==> src/rtl/uparc_long_idiv.sv <==
`timescale 1ns/1ps
// uparc_long_idiv
//   Multi-cycle restoring divider for MIPS DIV/DIVU. It produces one quotient
//   bit per clock over 32 iterations. It divides the operand magnitudes and
//   corrects the signs of the quotient and remainder at the output.
//
// Ports
//   clk       : clock
//   nrst      : asynchronous active-low reset
//   dividend  : numerator, sampled in the start cycle
//   divisor   : denominator, sampled in the start cycle
//   start     : one-cycle launch pulse; asserting it while busy restarts the unit
//   signd     : 1 = signed (DIV), 0 = unsigned (DIVU), sampled with start
//   ready     : result valid and unit idle (= !busy && !start)
//   quotient  : result quotient, held until the next start
//   remainder : result remainder, held until the next start
//
// Optional feature
//   UPARC_IDIV_ZERO_SHORTCUT_EN : when defined, a zero dividend or a zero
//   divisor completes in the start cycle instead of taking 32 iterations.
//   The results are identical either way.
module uparc_long_idiv (
  input  logic        clk,
  input  logic        nrst,
  input  logic [31:0] dividend,
  input  logic [31:0] divisor,
  input  logic        start,
  input  logic        signd,
  output logic        ready,
  output logic [31:0] quotient,
  output logic [31:0] remainder
);

  localparam int unsigned W = 32;

  logic [5:0]   nbit;
  logic [W-1:0] rem;
  logic [W-1:0] quo;
  logic [W-1:0] abs_div;
  logic         neg_q;
  logic         neg_r;
  logic         dz;

  logic         busy;
  logic [W-1:0] abs_dvd;
  logic [W-1:0] abs_dvs;
  logic [W:0]   shifted;
  logic [W:0]   trial;

  // The partial remainder always stays below abs_div, so 32 bits of storage
  // are enough. The 33-bit trial result still shows the borrow.
  always_comb begin
    busy    = (nbit != 6'd0);
    abs_dvd = (signd && dividend[W-1]) ? -dividend : dividend;
    abs_dvs = (signd && divisor[W-1])  ? -divisor  : divisor;
    shifted = {rem, quo[W-1]};
    trial   = shifted - {1'b0, abs_div};
  end

  always_ff @(posedge clk or negedge nrst) begin
    if (!nrst) begin
      nbit    <= '0;
      rem     <= '0;
      quo     <= '0;
      abs_div <= '0;
      neg_q   <= 1'b0;
      neg_r   <= 1'b0;
      dz      <= 1'b0;
    end else if (start) begin
      quo     <= abs_dvd;
      abs_div <= abs_dvs;
      // For a division by zero, rem holds the raw dividend as the final remainder.
      rem     <= (divisor == '0) ? dividend : '0;
      nbit    <= 6'd32;
      neg_q   <= signd & (dividend[W-1] ^ divisor[W-1]);
      neg_r   <= signd & dividend[W-1];
      dz      <= (divisor == '0);
`ifdef UPARC_IDIV_ZERO_SHORTCUT_EN
      if (dividend == '0 || divisor == '0) begin
        nbit <= '0;
        quo  <= '0;
      end
`endif
    end else if (busy) begin
      nbit <= nbit - 6'd1;
      // After a division by zero the registers stay frozen, so rem keeps the
      // raw dividend through the full-length run.
      if (!dz) begin
        if (!trial[W]) begin
          rem <= trial[W-1:0];
          quo <= {quo[W-2:0], 1'b1};
        end else begin
          rem <= shifted[W-1:0];
          quo <= {quo[W-2:0], 1'b0};
        end
      end
    end
  end

  always_comb begin
    ready = !busy && !start;
    if (dz) begin
      quotient  = '1;
      remainder = rem;
    end else begin
      quotient  = neg_q ? -quo : quo;
      remainder = neg_r ? -rem : rem;
    end
  end

endmodule
==> config.mk <==
export PLATFORM = ihp-sg13g2
export DESIGN_NAME = uparc_long_idiv
export DESIGN_NICKNAME = d
export VERILOG_FILES = /design/src/rtl/uparc_long_idiv.sv
export SDC_FILE = /design/constraint.sdc
export NUM_CORES = 1
export LEC_CHECK = 0
export ABC_AREA = 1
export CORE_MARGIN = 22
export CORE_UTILIZATION = 45
export DETAILED_ROUTE_END_ITERATION = 12
export DONT_BUFFER_PORTS = 1
export PLACE_DENSITY_LB_ADDON = 0.15
export SLEW_MARGIN = 10
export SYNTH_ARGS = -nofsm -noshare
export SYNTH_HDL_FRONTEND = slang
export SYNTH_SLANG_ARGS = --single-unit
==> constraint.sdc <==
create_clock -name clk -period 6.7 [get_ports clk]
set_clock_uncertainty 0.05 [all_clocks]
set_input_delay 1.005 -clock clk [delete_from_list [all_inputs] [get_ports clk]]
set_output_delay 1.005 -clock clk [all_outputs]
set_load 0.01 [all_outputs]
==> ihp-sg13g2_excerpts/config.mk <==
# From ihp-sg13g2/config.mk (excerpt)
# A value set with ?= is a default, which the design's own settings replace.
export DONT_USE_CELLS += \
sg13g2_lgcp_1 \
sg13g2_sighold \
sg13g2_slgcp_1 \
sg13g2_dfrbp_2
export MIN_ROUTING_LAYER    ?= Metal2
export MAX_ROUTING_LAYER    ?= Metal5
==> ihp-sg13g2_excerpts/tech.lef <==
# From ihp-sg13g2/lef/sg13g2_tech.lef (excerpt)
LAYER Metal1
  TYPE ROUTING ;
  DIRECTION HORIZONTAL ;
  PITCH 0.42 ;
  WIDTH 0.16 ;
END Metal1
LAYER Metal2
  TYPE ROUTING ;
  DIRECTION VERTICAL ;
  PITCH 0.48 ;
  WIDTH 0.20 ;
END Metal2
LAYER Metal3
  TYPE ROUTING ;
  DIRECTION HORIZONTAL ;
  PITCH 0.42 ;
  WIDTH 0.20 ;
END Metal3
LAYER Metal4
  TYPE ROUTING ;
  DIRECTION VERTICAL ;
  PITCH 0.48 ;
  WIDTH 0.20 ;
END Metal4
LAYER Metal5
  TYPE ROUTING ;
  DIRECTION HORIZONTAL ;
  PITCH 0.42 ;
  WIDTH 0.20 ;
END Metal5
# From ihp-sg13g2/lef/sg13g2_stdcell.lef (excerpt)
SITE CoreSite
  CLASS CORE ;
  SIZE 0.48 BY 3.78 ;
END CoreSite
==> ihp-sg13g2_excerpts/setRC.tcl <==
# From ihp-sg13g2/setRC.tcl (excerpt)
# Resistance in kohm and capacitance in pF, per um of wire. Final timing uses extracted values instead.
set_layer_rc -layer Metal2 -resistance 2.53519E-03 -capacitance 1.69121E-04
set_layer_rc -layer Metal3 -resistance 1.54329E-03 -capacitance 1.82832E-04
set_layer_rc -layer Metal4 -resistance 6.31424E-04 -capacitance 1.66454E-04
set_layer_rc -layer Metal5 -resistance 6.84051E-04 -capacitance 8.57431E-05
set_wire_rc -signal -resistance 2.07259E-03 -capacitance 1.73072E-04
set_wire_rc -clock -resistance 2.48603E-03 -capacitance 1.44812E-04
==> ihp-sg13g2_excerpts/cells.lib <==
/* Excerpt of the cell library that the flow read, with its values unchanged. Cells: for some kinds
   of gate, the type with the most instances after synthesis of the first run. Some cells of the
   worst setup path after synthesis of the first run are included. Some of that path's arcs have
   their delay table, with only the index points near the path's slews and loads. Of an arc's
   conditions, only those that set its delay on the path are kept. Further tables are examples, with
   their first few index points only. Everything else is left out. */
/* ihp-sg13g2/lib/sg13g2_stdcell_typ_1p20V_25C.lib */
library (sg13g2_stdcell_typ_1p20V_25C) {
  delay_model : table_lookup;
  capacitive_load_unit (1,pf);
  leakage_power_unit : "1pW";
  time_unit : "1ns";
  voltage_unit : "1V";
  input_threshold_pct_fall : 50;
  input_threshold_pct_rise : 50;
  nom_temperature : 25;
  nom_voltage : 1.2;
  output_threshold_pct_fall : 50;
  output_threshold_pct_rise : 50;
  slew_lower_threshold_pct_fall : 20;
  slew_lower_threshold_pct_rise : 20;
  slew_upper_threshold_pct_fall : 80;
  slew_upper_threshold_pct_rise : 80;
  operating_conditions (sg13g2_stdcell_typ_1p20V_25C) {
    process : 1;
    temperature : 25;
    voltage : 1.2;
  }
  lu_table_template (TIMING_DELAY_7x7ds1) {
    variable_1 : input_net_transition;
    variable_2 : total_output_net_capacitance;
  }
  power_lut_template (passive_POWER_7x1ds1) {
    variable_1 : input_transition_time;
  }
  cell (sg13g2_a21oi_1) {
    area : 9.072;
    cell_leakage_power : 114.477;
    pin (Y) {
      direction : "output";
      function : "!((A1*A2)+B1)";
      max_capacitance : 0.3;
      timing () {
        related_pin : "A1";
        timing_sense : negative_unate;
        timing_type : combinational;
        cell_fall (TIMING_DELAY_7x7ds1) {
          index_1 ("0.0966, 0.174, 0.3294");
          index_2 ("0.001, 0.0234");
          values ( \
            "0.0686326, 0.176287", \
            "0.0868663, 0.213236", \
            "0.112125, 0.271752" \
          );
        }
      }
    }
    pin (A1) {
      direction : "input";
      capacitance : 0.00301392;
    }
    pin (A2) {
      direction : "input";
      capacitance : 0.00304949;
    }
    pin (B1) {
      direction : "input";
      capacitance : 0.00287829;
    }
  }
  cell (sg13g2_dfrbpq_1) {
    area : 48.9888;
    cell_leakage_power : 510.516;
    pin (Q) {
      direction : "output";
      function : "IQ";
      max_capacitance : 0.3;
      timing () {
        related_pin : "CLK";
        timing_sense : non_unate;
        timing_type : rising_edge;
        cell_fall (TIMING_DELAY_7x7ds1) {
          index_1 ("0.0186, 0.0966");
          index_2 ("0.001, 0.0234, 0.039");
          values ( \
            "0.154285, 0.209118, 0.243731", \
            "0.191894, 0.246853, 0.281603" \
          );
        }
      }
    }
    pin (CLK) {
      direction : "input";
      capacitance : 0.00276968;
      internal_power () {
        rise_power (passive_POWER_7x1ds1) {
          index_1 ("0.0186, 0.0966, 0.174");
          values ( \
            "0.0110468, 0.0106605, 0.0106869" \
          );
        }
      }
    }
    pin (D) {
      direction : "input";
      capacitance : 0.00141962;
    }
    pin (RESET_B) {
      direction : "input";
      capacitance : 0.00508666;
    }
    ff (IQ,IQN) {
      clear : "RESET_B'";
      clocked_on : "CLK";
      next_state : "D";
    }
  }
  cell (sg13g2_inv_1) {
    area : 5.4432;
    cell_leakage_power : 63.0032;
    pin (Y) {
      direction : "output";
      function : "!(A)";
      max_capacitance : 0.3;
    }
    pin (A) {
      direction : "input";
      capacitance : 0.00286745;
    }
  }
  cell (sg13g2_inv_2) {
    area : 7.2576;
    pin (Y) {
      direction : "output";
      function : "!(A)";
      max_capacitance : 0.6;
      timing () {
        related_pin : "A";
        timing_sense : negative_unate;
        timing_type : combinational;
        cell_fall (TIMING_DELAY_7x7ds1) {
          index_1 ("0.0186, 0.0966");
          index_2 ("0.001, 0.0468");
          values ( \
            "0.0173028, 0.0716669", \
            "0.0342181, 0.117249" \
          );
        }
      }
    }
    pin (A) {
      direction : "input";
      capacitance : 0.00567488;
    }
  }
  cell (sg13g2_nand2_1) {
    area : 7.2576;
    cell_leakage_power : 81.2456;
    pin (Y) {
      direction : "output";
      function : "!(A*B)";
      max_capacitance : 0.3;
    }
    pin (A) {
      direction : "input";
      capacitance : 0.00288593;
    }
    pin (B) {
      direction : "input";
      capacitance : 0.00297812;
    }
  }
  cell (sg13g2_nand3_1) {
    area : 9.072;
    pin (Y) {
      direction : "output";
      function : "!(A*B*C)";
      max_capacitance : 0.3;
      timing () {
        related_pin : "A";
        timing_sense : negative_unate;
        timing_type : combinational;
        cell_fall (TIMING_DELAY_7x7ds1) {
          index_1 ("0.0186, 0.0966, 0.174");
          index_2 ("0.001, 0.0234");
          values ( \
            "0.0439296, 0.180243", \
            "0.0694206, 0.217081", \
            "0.0856332, 0.252329" \
          );
        }
      }
    }
    pin (A) {
      direction : "input";
      capacitance : 0.00287977;
    }
    pin (B) {
      direction : "input";
      capacitance : 0.00300949;
    }
    pin (C) {
      direction : "input";
      capacitance : 0.00297917;
    }
  }
  cell (sg13g2_nor2_1) {
    area : 7.2576;
    cell_leakage_power : 82.9235;
    pin (Y) {
      direction : "output";
      function : "!(A+B)";
      max_capacitance : 0.3;
    }
    pin (A) {
      direction : "input";
      capacitance : 0.00304068;
    }
    pin (B) {
      direction : "input";
      capacitance : 0.00291906;
    }
  }
  cell (sg13g2_nor2_2) {
    area : 10.8864;
    pin (Y) {
      direction : "output";
      function : "!(A+B)";
      max_capacitance : 0.3;
      timing () {
        related_pin : "A";
        timing_sense : negative_unate;
        timing_type : combinational;
        cell_rise (TIMING_DELAY_7x7ds1) {
          index_1 ("0.0186, 0.0966");
          index_2 ("0.001, 0.0234");
          values ( \
            "0.0393946, 0.106203", \
            "0.0627281, 0.136898" \
          );
        }
      }
    }
    pin (A) {
      direction : "input";
      capacitance : 0.00580332;
    }
    pin (B) {
      direction : "input";
      capacitance : 0.00560432;
    }
  }
  cell (sg13g2_nor3_2) {
    area : 16.3296;
    pin (Y) {
      direction : "output";
      function : "!(A+B+C)";
      max_capacitance : 0.6;
      timing () {
        related_pin : "C";
        timing_sense : negative_unate;
        timing_type : combinational;
        cell_rise (TIMING_DELAY_7x7ds1) {
          index_1 ("0.0186, 0.0966");
          index_2 ("0.001, 0.0468, 0.078");
          values ( \
            "0.0462979, 0.253526, 0.390759", \
            "0.0695274, 0.282839, 0.420789" \
          );
        }
      }
    }
    pin (A) {
      direction : "input";
      capacitance : 0.00575969;
    }
    pin (B) {
      direction : "input";
      capacitance : 0.0057518;
    }
    pin (C) {
      direction : "input";
      capacitance : 0.00557185;
    }
  }
  cell (sg13g2_o21ai_1) {
    area : 9.072;
    pin (Y) {
      direction : "output";
      function : "!((A1+A2)*B1)";
      max_capacitance : 0.3;
      timing () {
        related_pin : "B1";
        timing_sense : negative_unate;
        timing_type : combinational;
        when : "(!A1 * A2)";
        cell_rise (TIMING_DELAY_7x7ds1) {
          index_1 ("0.0186, 0.0966");
          index_2 ("0.001, 0.0234");
          values ( \
            "0.0262113, 0.103863", \
            "0.049992, 0.147256" \
          );
        }
      }
    }
    pin (A1) {
      direction : "input";
      capacitance : 0.00337155;
    }
    pin (A2) {
      direction : "input";
      capacitance : 0.0033406;
    }
    pin (B1) {
      direction : "input";
      capacitance : 0.00320963;
    }
  }
}
* Yosys cells after proc, flatten, opt, wreduce, memory -nomap -nowiden
Cells that the tools add are included.
Word-level totals: bits in registers 105, input port bits 68, output and inout bits 65
Cells by class: $add $sub $neg 6, eq/ne operators 1, multiplexer cells 17, bitwise gates (word level) 3, reductions and logical operators 9
Operators by type and width (number):
- 32-bit 2-to-1 mux | 14
- 32-bit negation | 4
- 33-bit by 32-bit subtractor with 33-bit output | 1
- 32-bit zero test | 1
- 6-bit 2-to-1 mux | 2
- 6-bit nonzero test | 1
- 6-bit by 1-bit subtractor with 6-bit output, second input constant | 1
- 1-bit logical AND | 3
- 1-bit bitwise AND | 2
- 1-bit zero test | 2
- 2-bit != test, second input constant | 1
- 2-bit AND reduction | 1
- 2-bit nonzero test | 1
- 1-bit 2-to-1 mux | 1
- 1-bit XOR | 1

* Longest topological paths before layout
Gate-level depths: netlist of the first run.
depth after elaboration 5, depth in mapped cells 39, gate-level depth less buffers 38

* Worst setup path after synthesis of the first run
No wires, ideal clock.
path kind reg-to-output, start point register quo[1], end point output quotient[31], data arrival time 2.667 ns, setup slack 2.978 ns, cell stages (with the launch flop) 38, path buffers 0, path through dfrbpq_1 nor2_2 nand3_1 nor2_2 inv_2 nor2_2 inv_2 nor2_2 nand3_1 nor2_2 inv_2 nor2_2 inv_2 nor2_2 nand2_2 nor2_2 inv_2 nor2_2 [... 2 more ...] inv_2 nor2_2 nand2_2 nor2_2 inv_2 nor2_2 inv_2 nor2_2 inv_2 nor2_2 nand2_2 nor2_2 nand2_2 nor3_2 nand3_1 o21ai_1 a21oi_1 o21ai_1
Between the ends: word-level cells in the longest chain between the ends 3
Ends and longest elaborated chain:
- start, declared | line 38 | logic [W-1:0] quo;
- start signal, assigned | line 70 | quo <= abs_dvd;
- start signal, assigned | line 91 | quo <= {quo[W-2:0], 1'b1};
- start signal, assigned | line 94 | quo <= {quo[W-2:0], 1'b0};
- 32-bit negation | line 106 | quotient = neg_q ? -quo : quo;
- 32-bit 2-to-1 mux | line 106
- 32-bit 2-to-1 mux | line 102 | if (dz) begin
- end, declared | line 30 | output logic [31:0] quotient,
No other way between the ends.

* Final worst setup path of the first run
start point register rem[0], end point output remainder[31]
Between the ends: word-level cells in the longest chain between the ends 3
Ends and longest elaborated chain:
- start, declared | line 37 | logic [W-1:0] rem;
- start signal, assigned | line 73 | rem <= (divisor == '0) ? dividend : '0;
- start signal, assigned | line 90 | rem <= trial[W-1:0];
- start signal, assigned | line 93 | rem <= shifted[W-1:0];
- 32-bit negation | line 107 | remainder = neg_r ? -rem : rem;
- 32-bit 2-to-1 mux | line 107
- 32-bit 2-to-1 mux | line 102
- end, declared | line 31 | output logic [31:0] remainder
No other way between the ends.

* Use of the excerpt's cells after synthesis of the first run
Instances and area:
- nand2_1 | number 184, area of all instances 1335.4 µm²
- a21oi_1 | number 160, area of all instances 1451.5 µm²
- nor2_1 | number 141, area of all instances 1023.3 µm²
- inv_1 | number 130, area of all instances 707.6 µm²
- dfrbpq_1 | number 105, area of all instances 5143.8 µm²
- o21ai_1 | number 105, area of all instances 952.6 µm²
- nand3_1 | number 99, area of all instances 898.1 µm²
- inv_2 | number 25, area of all instances 181.4 µm²
- nor2_2 | number 24, area of all instances 261.3 µm²
- nor3_2 | number 14, area of all instances 228.6 µm²
- other types (21) | number 313, area of all instances 3826.9 µm²
- all cells | number 1300, area of all instances 16010.6 µm²

* Cell delays on the worst setup path before layout of the first run
No wires, ideal clock.
Start of the path: path kind reg-to-output, clock arrival at the launching flip-flop 0.0000 ns
Arc by arc:
- dfrbpq_1 | pins CLK->Q, edges rise->fall, input slew 0.0000 ns, fanout 4, load capacitance 0.0146 pF, cell delay 0.1787 ns, arrival at the output 0.1787 ns
- nor2_2 | pins A->Y, edges fall->rise, input slew 0.0536 ns, fanout 4, load capacitance 0.0116 pF, cell delay 0.0831 ns, arrival at the output 0.2618 ns
- nand3_1 | pins A->Y, edges rise->fall, input slew 0.0704 ns, fanout 3, load capacitance 0.0113 pF, cell delay 0.1273 ns, arrival at the output 0.3890 ns
- nor2_2 | pins B->Y, edges fall->rise, input slew 0.1216 ns, fanout 2, load capacitance 0.0093 pF, cell delay 0.0874 ns, arrival at the output 0.4764 ns
- inv_2 | pins A->Y, edges rise->fall, input slew 0.0730 ns, fanout 2, load capacitance 0.0083 pF, cell delay 0.0410 ns, arrival at the output 0.5174 ns
- nor2_2 | pins B->Y, edges fall->rise, input slew 0.0282 ns, fanout 2, load capacitance 0.0093 pF, cell delay 0.0595 ns, arrival at the output 0.5769 ns
- inv_2 | pins A->Y, edges rise->fall, input slew 0.0581 ns, fanout 2, load capacitance 0.0083 pF, cell delay 0.0368 ns, arrival at the output 0.6138 ns
- nor2_2 | pins B->Y, edges fall->rise, input slew 0.0256 ns, fanout 4, load capacitance 0.0116 pF, cell delay 0.0659 ns, arrival at the output 0.6796 ns
- nand3_1 | pins A->Y, edges rise->fall, input slew 0.0673 ns, fanout 3, load capacitance 0.0113 pF, cell delay 0.1261 ns, arrival at the output 0.8057 ns
- nor2_2 | pins B->Y, edges fall->rise, input slew 0.1213 ns, fanout 2, load capacitance 0.0093 pF, cell delay 0.0873 ns, arrival at the output 0.8930 ns
- inv_2 | pins A->Y, edges rise->fall, input slew 0.0729 ns, fanout 2, load capacitance 0.0083 pF, cell delay 0.0409 ns, arrival at the output 0.9339 ns
- nor2_2 | pins B->Y, edges fall->rise, input slew 0.0282 ns, fanout 2, load capacitance 0.0093 pF, cell delay 0.0595 ns, arrival at the output 0.9934 ns
- [... 14 more ...]
- inv_2 | pins A->Y, edges rise->fall, input slew 0.0581 ns, fanout 2, load capacitance 0.0083 pF, cell delay 0.0368 ns, arrival at the output 1.7917 ns
- nor2_2 | pins B->Y, edges fall->rise, input slew 0.0256 ns, fanout 2, load capacitance 0.0093 pF, cell delay 0.0587 ns, arrival at the output 1.8504 ns
- inv_2 | pins A->Y, edges rise->fall, input slew 0.0581 ns, fanout 2, load capacitance 0.0083 pF, cell delay 0.0368 ns, arrival at the output 1.8872 ns
- nor2_2 | pins B->Y, edges fall->rise, input slew 0.0256 ns, fanout 3, load capacitance 0.0115 pF, cell delay 0.0654 ns, arrival at the output 1.9526 ns
- nand2_2 | pins A->Y, edges rise->fall, input slew 0.0667 ns, fanout 3, load capacitance 0.0113 pF, cell delay 0.0662 ns, arrival at the output 2.0188 ns
- nor2_2 | pins B->Y, edges fall->rise, input slew 0.0536 ns, fanout 4, load capacitance 0.0144 pF, cell delay 0.0849 ns, arrival at the output 2.1037 ns
- nand2_2 | pins A->Y, edges rise->fall, input slew 0.0816 ns, fanout 2, load capacitance 0.0086 pF, cell delay 0.0640 ns, arrival at the output 2.1676 ns
- nor3_2 | pins C->Y, edges fall->rise, input slew 0.0486 ns, fanout 3, load capacitance 0.0089 pF, cell delay 0.0914 ns, arrival at the output 2.2590 ns
- nand3_1 | pins A->Y, edges rise->fall, input slew 0.0955 ns, fanout 3, load capacitance 0.0090 pF, cell delay 0.1220 ns, arrival at the output 2.3810 ns
- o21ai_1 | pins A2->Y, edges fall->rise, input slew 0.1075 ns, fanout 2, load capacitance 0.0065 pF, cell delay 0.1317 ns, arrival at the output 2.5127 ns
- a21oi_1 | pins A1->Y, edges rise->fall, input slew 0.1110 ns, fanout 1, load capacitance 0.0031 pF, cell delay 0.0825 ns, arrival at the output 2.5952 ns
- o21ai_1 | pins B1->Y, edges fall->rise, input slew 0.0549 ns, fanout 1, load capacitance 0.0100 pF, cell delay 0.0721 ns, arrival at the output 2.6674 ns
End of the path: data arrival time 2.6674 ns, required time 5.6450 ns, setup slack 2.9776 ns

==> flow_summary_export.csv, run 1 <==
group,metric,value,unit
worst_setup_path,crit_top_cell,"inv_1",
synthesis,avgSynthCellArea,12.3,sq um
global_routing,grt_pass1_wl,53.1,mm
worst_setup_path,r2r_slack,2900,ps
cells_and_area,final_nets,1388,
die,start_util,45.9,%
pwr,power_frac_seq,44.0,%
cells_and_area,area_growth,3.24,%
worst_hold_path,hp-start,"nbit[0]",
global_routing,grt.overflow.total,0,
detailed_routing,vias_per_cell,6.08,
cells_and_area,n_antenna_cell,0,
clock_tree,cts_resized,0,
clock_tree,ctsHtreeMaxLevel,4,
sta,rsz0062_at_grt,"no",
clock_tree,cts_buffers,17,
synthesis,ys_ff_latch,105,
synthesis,synth-simple-area-share,28.7,%
sta,finalSetupViolations,0,
worst_hold_path,min_to,"nbit[0]",
worst_hold_path,hold_depth,1,
worst_setup_path,cp.required,5640,ps
clock_tree,cts_setup_buffers,0,
detailed_routing,dr.pass1.iters,4,
synthesis,yosysSeqAreaShare,32.1,%
clock_tree,tritoncts,"done",
place,dp_hpwl,28.2,mm
status,violations,"fanout limit",
worst_setup_path,crit-reg2reg-launch,"rem[0]",
worst_setup_path,cpPeakStageDelay,270,ps
synthesis,synth.cell_area,16000,sq um
cells_and_area,fillCellCount,2217,
clock_tree,clk_pin_slew,30,ps
worst_setup_path,crit_start,"rem[0]",
die,die_w,233,um
worst_setup_path,critPathKind,"reg -> out",
synthesis,postSynthCellCount,1300,
sta,worst_slew_pin_slew,420,ps
synthesis,synth_comb_area_leader,"simple AND/OR/NAND/NOR gates",
sta,relSlewSlack,83.3,%
global_routing,grt_pass1_vias,8066,
worst_hold_path,hp-class,"reg -> reg",
pwr,comb_power_share,34.8,%
detailed_routing,wl,34.7,mm
sta,timing.fmax,222,MHz
worst_setup_path,slowest_stage,"dfrbpq_1",
cells_and_area,drive_gt1_share,6.72,%
job,drv_cap,0,
place,gp_congestion,0.526,
die,tapCellCount,0,
status,status,"finished, violations left",
sta,fin_tns_setup,0,ps
pwr,p_leak,1200,nW
clock_tree,cts_sinks,105,
die,die_y,233,um
sta,slew_viol_final,0,
worst_setup_path,cp-end-kind,"output pin",
detailed_routing,vias,8061,
synthesis,synth_warnings,1,
die,fp-row-count,49,
worst_setup_path,r2r_cells,39,
sta,hold_viol,0,
pwr,switching_share,33.5,%
global_routing,grt_use_total,8.55,%
synthesis,yosys.area_share.xor_xnor,10.9,%
worst_setup_path,rr_endpoint,"rem[0]",
sta,drv_fanout,1,
detailed_routing,wire_per_inst,26.2,um
global_routing,antenna_found_initial,0,
cells_and_area,fin_cells,1325,
pwr,power_density,159,nW/um^2
die,boundaryPins,133,
global_routing,grt_max_degree,106,
synthesis,synth.distinct_cells,31,
pwr,p_int,1.75,mW
place,portBuffers,0,
die,core,34900,sq um
clock_tree,clk_latency,300,ps
pwr,clkPwrFrac,21.1,%
pwr,ir_drop,2940,uV
synthesis,synth-compound-area-share,17.8,%
sta,post-route-period-util,67.3,%
clock_tree,cts_hold_buf,0,
synthesis,synth_nets,1368,
clock_tree,cts_buffer_depth,2,
pwr,p_switching,0.881,mW
detailed_routing,drc_errors,0,
worst_setup_path,cp.arrival,3450,ps
worst_setup_path,start_kind,"flip-flop",
clock_tree,root_buffer,"buf_8",
detailed_routing,drtIter0Drc,327,
worst_setup_path,cp_max_fo,7,
synthesis,synth.mux.area_fraction,0,%
die,dieArea,54100,sq um
place,place_inst,1301,
sta,min_period,4510,ps
detailed_routing,detail-route-antenna-nets,0,
[routing by layer]
metal	GRT usage (%)	routed length, um	part of all wire (%)	up-vias
Metal1	-	-	-	4352
Metal2	19.2	16900	49	3612
Metal3	15.2	17100	49	97
Metal4	0.186	713	2.1	0
Metal5	0	0	0	-
[logic make-up after synthesis]
group | Yosys count
xor gates and xnor gates | 120
buffers and inverters | 224
and+or+nand+nor | 545
DFF | 105
AOI/OAI and AO/OA | 306
[per-stage QoR]
stage / setup WS, ps / utilization, % / total power [mW] / hold slack (ps) / instance area [sq um]
2_1_floorplan: 2980 / - / 1.88 / 211 / 16000
3_3_place_gp: 2020 / 45.2 / 2.08 / 225 / 15700
3_5_place_dp: 1910 / 45.2 / 2.09 / 232 / 15700
4_1_cts: 2180 / 47.4 / 2.65 / 241 / 16500
5_1_grt: 1760 / 47.4 / 2.81 / 269 / 16500
6_report: 2190 / 47.4 / 2.63 / 239 / 16500
[critical path: cells and delay by family, from the launching register on]
kind | cells | cell delay (ps)
simple gates | 20 | 2030
buf+inv | 8 | 450
flops | 1 | 270
compound gates | 2 | 250
xor+xnor | 1 | 140
[cells in the final DEF (no fill, tap or decap), types with 2 or more instances in the layout]
master and n:
nand2_1 184, a21oi_1 160, nor2_1 141, inv_1 137
o21ai_1 105, dfrbpq_1 105, nand3_1 99, xnor2_1 93
buf_1 68, a22oi_1 38, nand2b_1 28, xor2_1 27
inv_2 25, nor2_2 24, nand3b_1 17, buf_16 16
nor3_2 14, nor2b_1 13, nor3_1 11, nand2_2 4
or2_1 3, inv_4 2, nand2b_2 2, and2_1 2
nand4_1 2, a21o_1 2
[flip-flops by register name, summed over array words and instances, names as in the netlist]
name / count
abs_div: 32
dz: 1
nbit: 6
neg_q: 1
neg_r: 1
quo: 32
rem: 32
[power groups by stage]
stage | logic, mW | clock network, mW | registers, mW
after floorplan | 0.758 | 0 | 1.13
after global placement | 0.913 | 0 | 1.17
after detailed placement | 0.929 | 0 | 1.16
after CTS | 0.927 | 0.565 | 1.16
after global routing | 1.05 | 0.588 | 1.18
final | 0.917 | 0.556 | 1.16
[worst max-delay path by stage]
stage                    endpoint  slack (ps)
global route        remainder[31]        1760
detailed placement         rem[9]        1910
CTS                 remainder[31]        2180
global placement          rem[10]        2020
finish              remainder[31]        2190
floorplan            quotient[31]        2980
[area by class of cell]
class | instances | area (sq um) | share of cell area (%)
flip-flops and latches | 105 | 5140 | 31.1
inverters | 157 | 911 | 5.51
multi-input cells | 971 | 9200 | 55.6
repair buffers | 68 | 494 | 2.99
clock buffers | 17 | 749 | 4.53
clock inverters | 7 | 38.1 | 0.230
[cells in the mapped netlist, drive strengths merged]
cell           n  share of area, %
a22oi         38               2.6
nor2         165               8.0
xor2          27               2.4
dlygate4sd2    2              0.18
or2            3              0.17
nand2b        30               1.8
nand3b        17               1.3
a221oi         1             0.091
nand3         99               5.6
dfrbpq       105                32
nand2        188               8.6
xnor2         93               8.4
inv          157               5.7
a21oi        160               9.1
nor3          25               2.1
nand4          2              0.14
o21ai        105               5.9
a21o           2              0.16
nor4           1              0.14
buf           65               4.6
nor2b         13              0.74
and2           2              0.11
No activity file was read; power rests on OpenSTA's default activity.
==> inputs of run 2 (changes only) <==
==> constraint.sdc (replaced) <==
create_clock -name clk -period 4.5 [get_ports clk]
set_clock_uncertainty 0.05 [all_clocks]
set_input_delay 0.675 -clock clk [delete_from_list [all_inputs] [get_ports clk]]
set_output_delay 0.675 -clock clk [all_outputs]
set_load 0.01 [all_outputs]
==> run 2 against run 1 <==
Final cell count grew 0.68%. Largest cell class unchanged. Worst setup slack lost 1800 ps. Cell area grew 0.54%. Clock-buffer cell count is the same. Clock power grew 48%. Sequential share of layout area shrank 0.16 points. Hold slack lost 7.0 ps. Flip-flop and latch count is the same. The run still ends with fanout limit unresolved. Total power grew 49%. Critical endpoint is now quotient[31]. Combinational power grew 49%.
==> flow_summary_export.csv, run 2 (same netlist as run 1, synthesis figures left out) <==
group,metric,value,unit
worst_setup_path,cp.arrival,3350,ps
worst_setup_path,r2r_cells,38,
status,status,"finished, violations left",
worst_setup_path,critPathKind,"reg -> out",
worst_setup_path,crit_top_cell,"nor2_2",
die,die_w,233,um
worst_hold_path,hp-class,"reg -> reg",
pwr,power_density,236,nW/um^2
clock_tree,root_buffer,"buf_8",
sta,rsz0062_at_grt,"yes",
global_routing,grt.overflow.total,0,
sta,post-route-period-util,90.6,%
detailed_routing,detail-route-antenna-nets,0,
detailed_routing,drc_errors,0,
global_routing,grt_max_degree,106,
die,core,34900,sq um
worst_setup_path,cp_max_fo,4,
sta,drv_fanout,1,
detailed_routing,vias_per_cell,6.07,
sta,slew_viol_final,0,
status,violations,"fanout limit",
clock_tree,tritoncts,"done",
clock_tree,cts_hold_buf,0,
clock_tree,cts_buffer_depth,2,
cells_and_area,final_cell_mix,"nand2_1, a21oi_1, nor2_1",
die,die_y,233,um
cells_and_area,final_common_cell,"nand2_1",
cells_and_area,utilization,47.7,%
job,drv_cap,0,
cells_and_area,final_nets,1397,
global_routing,grt_use_total,8.45,%
place,dp_hpwl,28.1,mm
place,place_area,15800,sq um
sta,finalSetupViolations,0,
clock_tree,cts_sinks,105,
detailed_routing,dr.pass1.iters,4,
global_routing,antenna_found_initial,0,
global_routing,grt_pass1_vias,8299,
sta,min_period,4080,ps
clock_tree,clk_pin_slew,30,ps
cells_and_area,reg_top3,"abs_div (32), quo (32), rem (32)",
detailed_routing,wl,34.2,mm
clock_tree,clk_latency,310,ps
detailed_routing,vias,8098,
detailed_routing,drtIter0Drc,289,
die,fp-row-count,49,
worst_setup_path,cp-end-kind,"output pin",
cells_and_area,n_antenna_cell,0,
sta,hold_viol,0,
place,gp_congestion,0.523,
die,dieArea,54100,sq um
cells_and_area,drive_gt1_share,6.90,%
die,tapCellCount,0,
sta,worst_slew_pin_slew,397,ps
worst_setup_path,start_kind,"flip-flop",
die,boundaryPins,133,
global_routing,grt_pass1_wl,52.9,mm
sta,relSlewSlack,84.2,%
detailed_routing,wire_per_inst,25.6,um
cells_and_area,finish.instance_area,16600,sq um
pwr,p_leak,1200,nW
die,start_util,45.9,%
cells_and_area,area_growth,3.80,%
sta,timing.fmax,245,MHz
sta,fin_tns_setup,0,ps
sta,holdWs,232,ps
pwr,total_power,3.92,mW
clock_tree,cts_buffers,17,
worst_hold_path,hold_depth,1,
pwr,ir_drop,5580,uV
place,portBuffers,0,
worst_setup_path,slowest_stage,"dfrbpq_1",
clock_tree,ctsHtreeMaxLevel,4,
worst_setup_path,cpPeakStageDelay,210,ps
worst_setup_path,cp.required,3770,ps
-- run 2: cell types whose count changed in the layout (fill, tap and decap cells not counted) --
cell,change
nand2b_1,-1
dfrbpq_2,+1
dfrbpq_1,-1
buf_1,+8
buf_8,+1
nand2b_2,+1
-- run 2: layout make-up --
| type | instances | area, sq um |
|---|---|---|
| Clock inverter | 7 | 38.1 |
| Multi-Input combinational cell | 971 | 9200 |
| Inverter | 157 | 911 |
| Sequential cell | 105 | 5150 |
| Clock buffer | 17 | 749 |
| Fill cell | 2213 | 18200 |
| Timing Repair Buffer | 77 | 575 |
-- run 2: worst max-delay path, delay by kind of cell (launching register included) --
kind	cells	cell delay, ps
AO/OA/AOI/OAI	3	340
buffers and inverters	10	420
flip-flops	1	210
AND/OR/NAND/NOR	24	2080
-- run 2: report_power, final --
part | switching [mW] | internal, mW | total (mW)
Combinational | 0.875 | 0.494 | 1.37
Sequential | 0.147 | 1.58 | 1.73
Clock | 0.287 | 0.538 | 0.825
-- run 2: metal layers --
layer   wire length [um]  GRT usage, %  up-vias
Metal4               816         0.194        0
Metal5                 0             0        -
Metal1                 -             -     4368
Metal3             16900          15.1       92
Metal2             16500          18.9     3638
-- run 2: per-stage QoR --
step / std cells / worst slack, ps
after floorplan: 1300 / 1110
after global placement: 1306 / 597
after detailed placement: 1306 / 498
after CTS: 1330 / 307
after global routing: 1334 / -0.543
final: 1334 / 422
-- run 2: path summary, 6_finish.rpt --
| check | to | from | slack [ps] |
|---|---|---|---|
| min reg2reg | nbit[0] | nbit[0] | 230 |
| min | nbit[0] | nbit[0] | 230 |
| min in group asynchronous | abs_div[9] | nrst | 440 |
| max in group asynchronous | quo[24] | nrst | 3870 |
| max reg2reg | rem[18] | quo[31] | 910 |
| max | quotient[31] | quo[1] | 420 |
-- run 2: timing repair --
action | in CTS | in global routing
setup endpoints to repair | 0 | 4
resized for setup | 0 | 2
setup buffers | 0 | 4
